$ cat src/rtl/pifo_arb_pkg.sv
// rtl/pifo_arb_pkg.sv - shared FSM state type and width helpers for the FIFO round-robin arbiter
package pifo_arb_pkg;

    typedef enum logic {
        ARB_IDLE  = 1'b0,
        ARB_GRANT = 1'b1
    } arb_state_e;

    function automatic int id_width(input int num_req);
        return (num_req > 1) ? $clog2(num_req) : 1;
    endfunction

    function automatic int burst_width(input int max_burst);
        return $clog2(max_burst) + 1;
    endfunction

endpackage

$ cat src/rtl/rr_priority_picker.sv
// rtl/rr_priority_picker.sv - combinational first-valid search starting at the round-robin pointer
module rr_priority_picker
    import pifo_arb_pkg::*;
#(
    parameter int NUM_REQ = 4,
    parameter int IDW     = id_width(NUM_REQ)
) (
    input  logic [NUM_REQ-1:0] valid_i,
    input  logic [IDW-1:0]     rr_ptr_i,
    output logic               found_o,
    output logic [IDW-1:0]     index_o
);

    // Scan from the farthest offset down so the nearest valid index overwrites last.
    always_comb begin
        found_o = 1'b0;
        index_o = '0;
        for (int i = NUM_REQ - 1; i >= 0; i--) begin
            if (valid_i[(int'(rr_ptr_i) + i) % NUM_REQ]) begin
                found_o = 1'b1;
                index_o = IDW'((int'(rr_ptr_i) + i) % NUM_REQ);
            end
        end
    end

endmodule

$ cat src/rtl/fifo_rr_arbiter.sv
// rtl/fifo_rr_arbiter.sv - round-robin burst arbiter feeding a FIFO input; ARB_STATS_EN adds per-requester word counters
module fifo_rr_arbiter
    import pifo_arb_pkg::*;
#(
    parameter int NUM_REQ    = 4,
    parameter int DATA_WIDTH = 64,
    parameter int MAX_BURST  = 4,
    parameter int CNT_WIDTH  = 16
) (
    input  logic                            clk,
    input  logic                            reset,
    input  logic [NUM_REQ-1:0]              ia__req_valid,
    input  logic [NUM_REQ*DATA_WIDTH-1:0]   ia__req_data,
    output logic [NUM_REQ-1:0]              oa__req_ready,
    output logic                            o__data_out_valid,
    output logic [DATA_WIDTH-1:0]           o__data_out,
    input  logic                            i__data_out_ready,
    output logic                            o__grant_valid,
    output logic [id_width(NUM_REQ)-1:0]    o__grant_id,
    input  logic                            i__stats_clear,
    output logic [NUM_REQ*CNT_WIDTH-1:0]    oa__grant_count
);

    localparam int IDW = id_width(NUM_REQ);
    localparam int BCW = burst_width(MAX_BURST);

    arb_state_e     state_q, state_d;
    logic [IDW-1:0] grant_id_q, grant_id_d;
    logic [IDW-1:0] rr_ptr_q, rr_ptr_d;
    logic [BCW-1:0] burst_cnt_q, burst_cnt_d;

    logic           pick_found;
    logic [IDW-1:0] pick_idx;
    logic           in_grant;
    logic           cur_valid;
    logic           xfer;
    logic           last_word;
    logic [IDW-1:0] next_ptr;

    rr_priority_picker #(
        .NUM_REQ (NUM_REQ),
        .IDW     (IDW)
    ) u_picker (
        .valid_i  (ia__req_valid),
        .rr_ptr_i (rr_ptr_q),
        .found_o  (pick_found),
        .index_o  (pick_idx)
    );

    assign in_grant  = (state_q == ARB_GRANT);
    assign cur_valid = ia__req_valid[grant_id_q];
    assign xfer      = in_grant & cur_valid & i__data_out_ready;
    assign last_word = (burst_cnt_q == BCW'(MAX_BURST - 1));
    assign next_ptr  = (grant_id_q == IDW'(NUM_REQ - 1)) ? '0 : grant_id_q + 1'b1;

    always_ff @(posedge clk or negedge reset) begin
        if (!reset) begin
            state_q     <= ARB_IDLE;
            grant_id_q  <= '0;
            rr_ptr_q    <= '0;
            burst_cnt_q <= '0;
        end else begin
            state_q     <= state_d;
            grant_id_q  <= grant_id_d;
            rr_ptr_q    <= rr_ptr_d;
            burst_cnt_q <= burst_cnt_d;
        end
    end

    always_comb begin
        state_d     = state_q;
        grant_id_d  = grant_id_q;
        rr_ptr_d    = rr_ptr_q;
        burst_cnt_d = burst_cnt_q;
        case (state_q)
            ARB_IDLE: begin
                if (pick_found) begin
                    state_d     = ARB_GRANT;
                    grant_id_d  = pick_idx;
                    burst_cnt_d = '0;
                end
            end
            ARB_GRANT: begin
                // A dropped valid releases even while the FIFO is stalled.
                if (!cur_valid || (xfer && last_word)) begin
                    state_d     = ARB_IDLE;
                    rr_ptr_d    = next_ptr;
                    burst_cnt_d = '0;
                end else if (xfer) begin
                    burst_cnt_d = burst_cnt_q + 1'b1;
                end
            end
            default: state_d = ARB_IDLE;
        endcase
    end

    always_comb begin
        oa__req_ready     = '0;
        o__data_out_valid = in_grant & cur_valid;
        o__data_out       = '0;
        o__grant_valid    = in_grant;
        o__grant_id       = '0;
        if (in_grant) begin
            oa__req_ready[grant_id_q] = i__data_out_ready;
            o__data_out               = ia__req_data[grant_id_q*DATA_WIDTH +: DATA_WIDTH];
            o__grant_id               = grant_id_q;
        end
    end

`ifdef ARB_STATS_EN
    logic [CNT_WIDTH-1:0] cnt_q [NUM_REQ];

    // Clear takes priority over a same-cycle transfer; counters stick at all-ones.
    always_ff @(posedge clk or negedge reset) begin
        if (!reset) begin
            for (int i = 0; i < NUM_REQ; i++) cnt_q[i] <= '0;
        end else if (i__stats_clear) begin
            for (int i = 0; i < NUM_REQ; i++) cnt_q[i] <= '0;
        end else if (xfer && (cnt_q[grant_id_q] != {CNT_WIDTH{1'b1}})) begin
            cnt_q[grant_id_q] <= cnt_q[grant_id_q] + 1'b1;
        end
    end

    for (genvar g = 0; g < NUM_REQ; g++) begin : g_cnt_out
        assign oa__grant_count[g*CNT_WIDTH +: CNT_WIDTH] = cnt_q[g];
    end
`else
    logic unused_stats_clear;
    assign unused_stats_clear = i__stats_clear;
    assign oa__grant_count    = '0;
`endif

endmodule

$ cat config.mk
export PLATFORM = asap7
export DESIGN_NAME = fifo_rr_arbiter
export DESIGN_NICKNAME = d
export VERILOG_FILES = /design/src/rtl/pifo_arb_pkg.sv /design/src/rtl/rr_priority_picker.sv /design/src/rtl/fifo_rr_arbiter.sv
export SDC_FILE = /design/constraint.sdc
export NUM_CORES = 1
export LEC_CHECK = 0
export ABC_AREA = 1
export ABC_CLOCK_PERIOD_IN_PS = 410
export BUFFER_PORTS_ARGS = -buffer_cell BUFx2_ASAP7_75t_R
export CELL_PAD_IN_SITES_DETAIL_PLACEMENT = 0
export CELL_PAD_IN_SITES_GLOBAL_PLACEMENT = 2
export CORE_MARGIN = 1
export CORE_UTILIZATION = 19
export CORNER = TC
export DETAILED_ROUTE_END_ITERATION = 8
export HOLD_SLACK_MARGIN = 15.0
export PLACE_DENSITY = 0.94
export SYNTH_ARGS = -nofsm -noshare
export SYNTH_HDL_FRONTEND = slang
export SYNTH_SLANG_ARGS = --single-unit
$ cat constraint.sdc
# times in ps, capacitances in fF
create_clock -name clk -period 410 [get_ports clk]
set_input_delay 20.5 -clock clk [delete_from_list [all_inputs] [get_ports clk]]
set_output_delay 20.5 -clock clk [all_outputs]
set_load 1 [all_outputs]
==> metrics, run 1 <==
max-cap violation count=0; IO Pins=400; Total Routed Length=around 1900 um; most common cell after layout, fill and taps aside=BUFx2; Psw=0.3970 mW; leakage=50.67 nW; minimum clock period=381.9 ps; Max-slew headroom=62.97%; CTS Sinks=8; die area=292.2 sq um; Worst Hold Class=in2async; RePlAce Congestion=0.5787; CTS resizes=0; final hold vios=0; Final setup viols=0; vias in the first global route=between 5000 and 6000; clk_skew=about 1.1 ps; Syn Std Cell Area=43.29 sq um; n_diodes=0; final critical-path share of the clock period=93.15%; Total Power=0.8490 mW; FMAX=2618 MHz; Flop pwr share=7.4%; Worst Tran Pin Value=118.5 ps; H-tree Lvls=1; port bufs=334; sw frac=46.76%; Worst setup EP type=output port; CP startpoint kind=flop; Chip Height=17.09 um; M3 wire len=around 720 um; clock transition at the registers of the reported paths=13 ps; run status=completed; largest net degree at the start of global routing=between 60 and 70; total grt overflow=0; Crit Path Category=reg2out; Pwr per Cell Area=12580 nW/um^2; Arr. time, crit path=361 ps; CTS tree=done; Slew Viols, Final=0; Routed M2 length=589 um; Power Internal=0.4520 mW; drt first-iter violations=54; mean post-synth cell area=0.1099 sq um; Vias=5214; first-pass GRT wire length=2581 um; chip width=17.09 um; Worst EP required=390 ps; DP HPWL=1568 um; RSZ-0062 raised after global routing=false; register area share after synthesis=7.006%; core footprint=between 200 and 250 sq um; DR WL M4=341 um; Final ANT Viol Nets=0; Max Root-Sink Buffers=2; synth warn=1; VDD IR-drop max=~0.0038 V; Final TNS setup=0 ps; commonest cells after routing, fill and taps aside=BUFx2 (337), AO22x1 (128), OA21x2 (64), TIELOx1 (64), NOR2x1 (13); combinational share of power=90.2%; CTS root buf=BUFx4; Synth Register Bits=8; Avg Vias per Cell=6.366; Initial Utilization=roughly a fifth; Skew-Pair Late Insertion Delay=46 ps; total track usage=6.871%; Layout area overhead=55.91%; Synth cell types=28; Post-route DRC=0; CTS Buf Count=3; Synth Instances=394; # nets final=975; share of cells above drive strength 1=around 62%; WL per Instance=2.282 um; row cnt=55; DR pass1 iterations=2; clock power share=2.5%; crit-path max FO=35
-- per-layer routing --
metal  part of all wire [%]  GRT usage (%)
M2                       32          14.28
M3                       38          11.83
M4                       18          4.107
M5                       12          3.915
M6                        0              0
M7                        0              0
-- area by class of cell --
class | count | area (sq um)
Multi-Input combinational cell | 266 | 31.58
Tap cell | 110 | 3.208
Sequential cell | 8 | 3.033
Fill cell | 1080 | 156.2
Tie cell | 72 | 3.149
Clock buffer | 3 | 0.3062
Timing Repair Buffer | 345 | 25.38
Inverter | 15 | 0.8311
-- worst paths after layout --
check,start,to,slack [ps],cells after the start
min in group clk,ia__req_valid[1],grant_id_q[0]$_DFFE_PN0P_,29,5
max in group asynchronous,reset,grant_id_q[1]$_DFFE_PN0P_,379,4
max reg2reg,grant_id_q[0]$_DFFE_PN0P_,rr_ptr_q[1]$_DFFE_PN0P_,93,8
max,grant_id_q[0]$_DFFE_PN0P_,o__data_out[35],28,5
min reg2reg,grant_id_q[1]$_DFFE_PN0P_,grant_id_q[1]$_DFFE_PN0P_,85,1
min,reset,o__grant_valid$_DFF_PN0_,18,4
-- cell usage after synthesis --
master	number	share of area, %
OA21x2	64	15
TIEHIx1	1	0.10
BUFx3	2	0.40
XOR2x2	3	1.1
INVx1	8	0.81
NAND2x1	12	2.4
AO22x1	128	39
DFFASRHQNx1	8	7.0
INVx4	2	0.40
INVx3	1	0.17
BUFx2	98	17
OAI22x1	1	0.34
NAND3x1	5	1.9
NAND3x2	1	0.67
OAI21x1	12	3.2
TIELOx1	1	0.10
NAND2x2	2	0.67
INVx2	4	0.54
BUFx6f	3	1.0
AND4x2	1	0.27
AND3x1	1	0.20
NOR2x1	13	2.6
NOR2x2	3	1.0
AOI21x1	3	0.81
AND2x4	1	0.34
AO21x1	5	1.0
AOI22x1	2	0.67
AND2x2	9	1.8
-- timing repair --
action	CTS	global route
setup buffers	0	0
hold endpoints to repair	8	0
hold buffers	3	0
-- power groups by stage --
stage	logic, mW	clock network [mW]	registers [mW]
after global placement	0.773	0	0.0631
after global routing	0.808	0.0220	0.0643
after CTS	0.775	0.0213	0.0629
final	0.765	0.0208	0.0627
after detailed placement	0.773	0	0.0634
after floorplan	0.592	0	0.0459
-- metrics by stage --
step                      area (sq um)  util, %  instances  setup WS (ps)  hold WS [ps]
final                            67.49    30.17        819          28.10         18.36
after global routing             67.49    30.17        819          20.31         19.92
after CTS                        67.49    30.17        819          42.51         17.48
after detailed placement         66.97    29.93        813          88.09         21.36
after global placement           66.97    29.93        813          89.89         21.08
after floorplan                  46.35        -        464          163.6       -0.6627
-- cell families after synthesis --
logic type      Yosys count  share of synthesized area (%)
buf+inv                 118                          19.84
compound gates          215                          59.95
simple gates             48                          11.89
other cells               2                         0.2021
flops                     8                          7.006
xor+xnor                  3                          1.111
-- flip-flops by register name, summed over array words and instances, names as in the netlist --
signal,flops
grant_id_q,2
rr_ptr_q,2
burst_cnt_q,3
o__grant_valid,1
-- worst max-delay path, stage by stage (launching register included) --
cell	delay, ps
DFFASRHQNx1	93
AND2x2	67
BUFx6f	46
AO22x1	35
OA21x2	26
BUFx2	20
No activity file was read; power rests on OpenSTA's default activity.
==> run 2, diff against run 1 <==
--- a/config.mk
+++ b/config.mk
@@ -8,7 +8,7 @@
 export ABC_AREA = 1
 export ABC_CLOCK_PERIOD_IN_PS = 410
 export BUFFER_PORTS_ARGS = -buffer_cell BUFx2_ASAP7_75t_R
-export CELL_PAD_IN_SITES_DETAIL_PLACEMENT = 0
+export CELL_PAD_IN_SITES_DETAIL_PLACEMENT = 1
 export CELL_PAD_IN_SITES_GLOBAL_PLACEMENT = 2
 export CORE_MARGIN = 1
 export CORE_UTILIZATION = 19
==> metrics, run 2 (synthesis gave the netlist of run 1 again) <==
port bufs=334 (unchanged); Crit Path Category=reg2out; CTS Buf Count=3 (unchanged); Total Routed Length=2010 um (+7.5%); n_diodes=0 (unchanged); Worst Tran Pin Value=119.9 ps (+1.400 ps); pre-CTS setup slack=86.24 ps (-1.854 ps); Slowest cell on crit path=DFFASRHQNx1; combinational share of power=90.2% (about the same); Skew-Pair Late Insertion Delay=46 ps (about the same); RSZ-0062 raised after global routing=false; total track usage=7.539% (+0.67 points); Power Internal=0.4521 mW (about the same); Pwr per Cell Area=12650 nW/um^2 (+0.52%); first-pass GRT wire length=2801 um (+8.5%); drt first-iter violations=77 (+43%); CTS tree=done; Initial Utilization=19.35% (unchanged); Worst EP required=390 ps (about the same); commonest cells after routing, fill and taps aside=BUFx2 (337), AO22x1 (128), OA21x2 (64), TIELOx1 (64), NOR2x1 (13); largest net degree at the start of global routing=67 (unchanged); clock transition at the registers of the reported paths=13 ps (about the same); IO Pins=400 (unchanged); top flop regs=burst_cnt_q x3, grant_id_q x2, rr_ptr_q x2; share of cells above drive strength 1=61.92% (unchanged); Avg Vias per Cell=6.442 (+1.2%); Critical Path Max Stage Delay=92 ps (about the same); final critical-path share of the clock period=90.35% (-2.8 points); sw frac=47.02% (+0.26 points); Layout area overhead=55.91% (unchanged); minimum clock period=370.4 ps (-11.48 ps); chip width=17.09 um (unchanged); max-cap violation count=0 (unchanged); final hold vios=0 (unchanged); critical path, cell by cell=AND2x2 > BUFx6f > AO22x1 > OA21x2 > BUFx2; DR pass1 iterations=2 (unchanged); Total Power=0.8534 mW (+0.52%); number of flip-flops in the largest register=3 (unchanged); Vias=5276 (+1.2%); core footprint=223.7 sq um (unchanged); total setup buffers inserted after CTS=0 (unchanged); placed cells=813 (unchanged); CP Buf/Inv Count=2 (unchanged); Post-route DRC=0 (unchanged); Max Root-Sink Buffers=2 (unchanged); total grt overflow=0 (unchanged); Flop pwr share=7.4% (about the same); Area after DPL=66.97 sq um (unchanged); # nets final=975 (unchanged); Slew Viols, Final=0 (unchanged); Finished Core Util=30.17% (unchanged); Final TNS setup=0 ps (unchanged); clk_skew=1.224 ps (+0.1092 ps); Psw=0.4013 mW (+1.1%); CTS Sinks=8 (unchanged); Final setup viols=0 (unchanged); FMAX=2700 MHz (+3.1%); Worst Hold Class=in2async; VDD IR-drop max=0.003243 V (-15%); Final Cell Area=67.49 sq um (unchanged); WL per Instance=2.454 um (+7.5%); DP HPWL=1685 um (+7.5%); Final ANT Viol Nets=0 (unchanged); Layout Cells excl Fill=819 (unchanged); Chip Height=17.09 um (unchanged); CP startpoint kind=flop; Arr. time, crit path=350 ps (-11 ps); Hold Slack=18.69 ps (+0.3309 ps); Setup WS post-layout=39.57 ps (+11.48 ps); clock power share=2.5% (about the same); leakage=50.67 nW (unchanged); die area=292.2 sq um (unchanged); crit-path max FO=35 (unchanged); RePlAce Congestion=0.5787 (unchanged); run status=completed; CP delay by family, top=flip-flops; vias in the first global route=5278 (+4.0%); CTS root buf=BUFx4; Worst setup EP type=output port; most common cell after layout, fill and taps aside=BUFx2; Reg with most FFs=burst_cnt_q; H-tree Lvls=1 (unchanged); Max-slew headroom=62.54% (-0.44 points); row cnt=55 (unchanged)
==> run 2: cell counts in the layout (fill, tap and decap cells not counted) <==
Identical to the previous run, type by type.
==> run 2: worst reg2reg max path, delay by kind of cell, from the launching register on <==
family	cells	stage delay [ps]
and+or+nand+nor	4	139
AOI/OAI and AO/OA	2	70
DFF	1	92
==> run 2: worst paths after layout <==
| path | startpoint | endpoint | slack [ps] | cells after the start |
|---|---|---|---|---|
| setup / recovery | grant_id_q[0]$_DFFE_PN0P_ | o__data_out[37] | 40 | 5 |
| hold / removal | reset | o__grant_valid$_DFF_PN0_ | 19 | 4 |
| setup reg to reg | grant_id_q[0]$_DFFE_PN0P_ | rr_ptr_q[1]$_DFFE_PN0P_ | 93 | 6 |
| hold reg to reg | grant_id_q[1]$_DFFE_PN0P_ | grant_id_q[1]$_DFFE_PN0P_ | 85 | 1 |
| max in group asynchronous | reset | rr_ptr_q[0]$_DFFE_PN0P_ | 379 | 4 |
| min in group clk | ia__req_valid[0] | grant_id_q[0]$_DFFE_PN0P_ | 30 | 5 |
==> run 2: repair_timing <==
action / CTS / global route
hold buffers: 3 / 0
resized for setup: 0 / 0
endpoints found under the hold margin: 8 / 0
==> run 2: layout make-up <==
type	count	area (sq um)
fillers	1443	156.2
multi-input cells	266	31.58
repair buffers	345	25.38
well taps	110	3.208
tie cells	72	3.149
flip-flops and latches	8	3.033
inverters	15	0.8311
clock buffers	3	0.3062
==> run 2: routing by layer <==
layer,track usage (%),up-vias,wire length [um]
M1,-,1974,-
M2,15.19,2577,661
M3,13.56,506,788
M4,4.434,219,334
M5,4.141,0,227
M6,0,0,0
M7,0,-,0
==> run 2: power groups by stage <==
stage	clock network, mW	logic, mW	registers, mW
2_1_floorplan	0	0.592	0.0459
3_3_place_gp	0	0.773	0.0631
3_5_place_dp	0	0.777	0.0639
4_1_cts	0.0216	0.780	0.0634
5_1_grt	0.0226	0.815	0.0643
6_report	0.0210	0.770	0.0629
==> run 3, diff against run 2 <==
--- a/config.mk
+++ b/config.mk
@@ -16,6 +16,7 @@
 export DETAILED_ROUTE_END_ITERATION = 8
 export HOLD_SLACK_MARGIN = 15.0
 export PLACE_DENSITY = 0.94
+export SETUP_SLACK_MARGIN = 50.0
 export SYNTH_ARGS = -nofsm -noshare
 export SYNTH_HDL_FRONTEND = slang
 export SYNTH_SLANG_ARGS = --single-unit
==> metrics, run 3 (synthesis gave the netlist of run 1 again) <==
DR pass1 iterations=3 (+1); Critical Path Max Stage Delay=92 ps (about the same); Final TNS setup=0 ps (unchanged); worst r2r path cells=8 (+2); Crit Path Category=reg2out; vias in the first global route=5278 (unchanged); Arr. time, crit path=322 ps (-28 ps); Worst Hold Class=in2async; Fillers=1446 (+0.21%); row cnt=55 (unchanged); Post-route DRC=0 (unchanged); most common cell after layout, fill and taps aside=BUFx2; Slew Viols, Final=0 (unchanged); CTS root buf=BUFx4; r2r startpoint=grant_id_q[1]$_DFFE_PN0P_; CP startpoint kind=flop; CTS Sinks=8 (unchanged); Max-slew headroom=62.25% (-0.28 points); CTS Buf Count=3 (unchanged); Final setup viols=0 (unchanged); Final Cell Area=67.72 sq um (+0.35%); port bufs=334 (unchanged); minimum clock period=342.1 ps (-28.34 ps); WL per Instance=2.453 um (about the same); H-tree Lvls=1 (unchanged); total track usage=7.539% (unchanged); CTS tree=done; chip width=17.09 um (unchanged); Worst setup EP type=output port; Worst Tran Pin Value=120.8 ps (+0.9057 ps); max-cap violation count=0 (unchanged); IO Pins=400 (unchanged); Initial Utilization=19.35% (unchanged); Vias=5250 (-0.49%); top flop regs=burst_cnt_q x3, grant_id_q x2, rr_ptr_q x2; crit-path max FO=35 (unchanged); Layout area overhead=56.45%; critical path, cell by cell=AND2x4 > BUFx6f > AO22x1 > OA21x2 > BUFx2; Reg with most FFs=burst_cnt_q; Pwr per Cell Area=12710 nW/um^2 (+0.48%); number of flip-flops in the largest register=3 (unchanged); RePlAce Congestion=0.5787 (unchanged); FMAX=2923 MHz (+8.3%); total grt overflow=0 (unchanged); clock transition at the registers of the reported paths=13 ps (about the same); VDD IR-drop max=0.003248 V (+0.14%); Skew-Pair Late Insertion Delay=46 ps (about the same); Chip Height=17.09 um (unchanged); Slowest cell on crit path=DFFASRHQNx1; largest net degree at the start of global routing=67 (unchanged); # nets final=977 (+0.21%); clk_skew=1.414 ps (+0.1899 ps); RSZ-0062 raised after global routing=false; DP HPWL=1685 um (unchanged); FF-to-FF setup slack=95 ps (+2 ps); Worst R2R End=rr_ptr_q[1]$_DFFE_PN0P_; share of cells above drive strength 1=62.03% (+0.11 points); Total Power=0.8605 mW (+0.82%); run status=completed; final critical-path share of the clock period=83.44% (-6.9 points); final hold vios=0 (unchanged); first-pass GRT wire length=2800 um (about the same); Total Routed Length=2014 um (+0.20%); core footprint=223.7 sq um (unchanged); Final ANT Viol Nets=0 (unchanged); die area=292.2 sq um (unchanged); drt first-iter violations=78 (+1.3%); leakage=50.96 nW (+0.58%); Worst EP required=390 ps (about the same); n_diodes=0 (unchanged); Area after DPL=66.97 sq um (unchanged); Max Root-Sink Buffers=2 (unchanged); commonest cells after routing, fill and taps aside=BUFx2 (337), AO22x1 (128), OA21x2 (64), TIELOx1 (64), NOR2x1 (13); Avg Vias per Cell=6.395 (-0.74%)
[run 3: worst max-delay path, delay by kind of cell, from the launching register on]
family / cells / cell delay, ps
simple gates: 1 / 50
flops: 1 / 92
compound gates: 2 / 63
buf+inv: 2 / 55
[run 3: per-stage QoR]
stage	worst slack, ps	cells	hold slack [ps]	utilization (%)
2_1_floorplan	163.6	464	-0.6627	-
3_3_place_gp	89.89	813	21.08	29.93
3_5_place_dp	86.24	813	21.65	29.93
4_1_cts	56.35	819	17.18	30.19
5_1_grt	57.16	821	19.17	30.27
6_report	67.92	821	18.67	30.27
[run 3: cell type report]
class,instances,area (sq um),share of cell area [%]
repair buffers,347,25.56,37.74
tie cells,72,3.149,4.650
well taps,110,3.208,4.736
clock buffers,3,0.3062,0.4521
inverters,15,0.8311,1.227
flip-flops and latches,8,3.033,4.478
multi-input cells,266,31.64,46.72
[run 3: repair_timing]
item                       in CTS  in global routing
gates cloned                    0                  0
pin swaps                       0                  0
setup endpoints to repair      34                  1
hold endpoints to repair        8                  0
setup buffers                   0                  2
hold buffers                    3                  0
gates resized for setup         1                  0
[run 3: worst max path at each step]
stage | startpoint | to | slack, ps | depth (start not counted)
floorplan | o__grant_valid$_DFF_PN0_ | rr_ptr_q[1]$_DFFE_PN0P_ | 164 | 7
global placement | grant_id_q[0]$_DFFE_PN0P_ | rr_ptr_q[1]$_DFFE_PN0P_ | 90 | 8
detailed placement | grant_id_q[0]$_DFFE_PN0P_ | rr_ptr_q[1]$_DFFE_PN0P_ | 86 | 8
CTS | grant_id_q[0]$_DFFE_PN0P_ | o__data_out_valid | 56 | 6
global route | grant_id_q[1]$_DFFE_PN0P_ | o__data_out_valid | 57 | 6
finish | grant_id_q[1]$_DFFE_PN0P_ | o__data_out[37] | 68 | 5
[run 3: layer usage]
metal  vias to the layer above  GRT usage, %  routed length (um)
M7                           -             0                   0
M6                           0             0                   0
M1                        1978             -                   -
M3                         504         13.56                 791
M5                           0         4.141                 227
M4                         217         4.434                 331
M2                        2551         15.19                 663
[run 3: power by group]
group	switching, mW	internal, mW
registers	0.0223	0.0370
logic	0.373	0.407
clock network	0.00790	0.0131
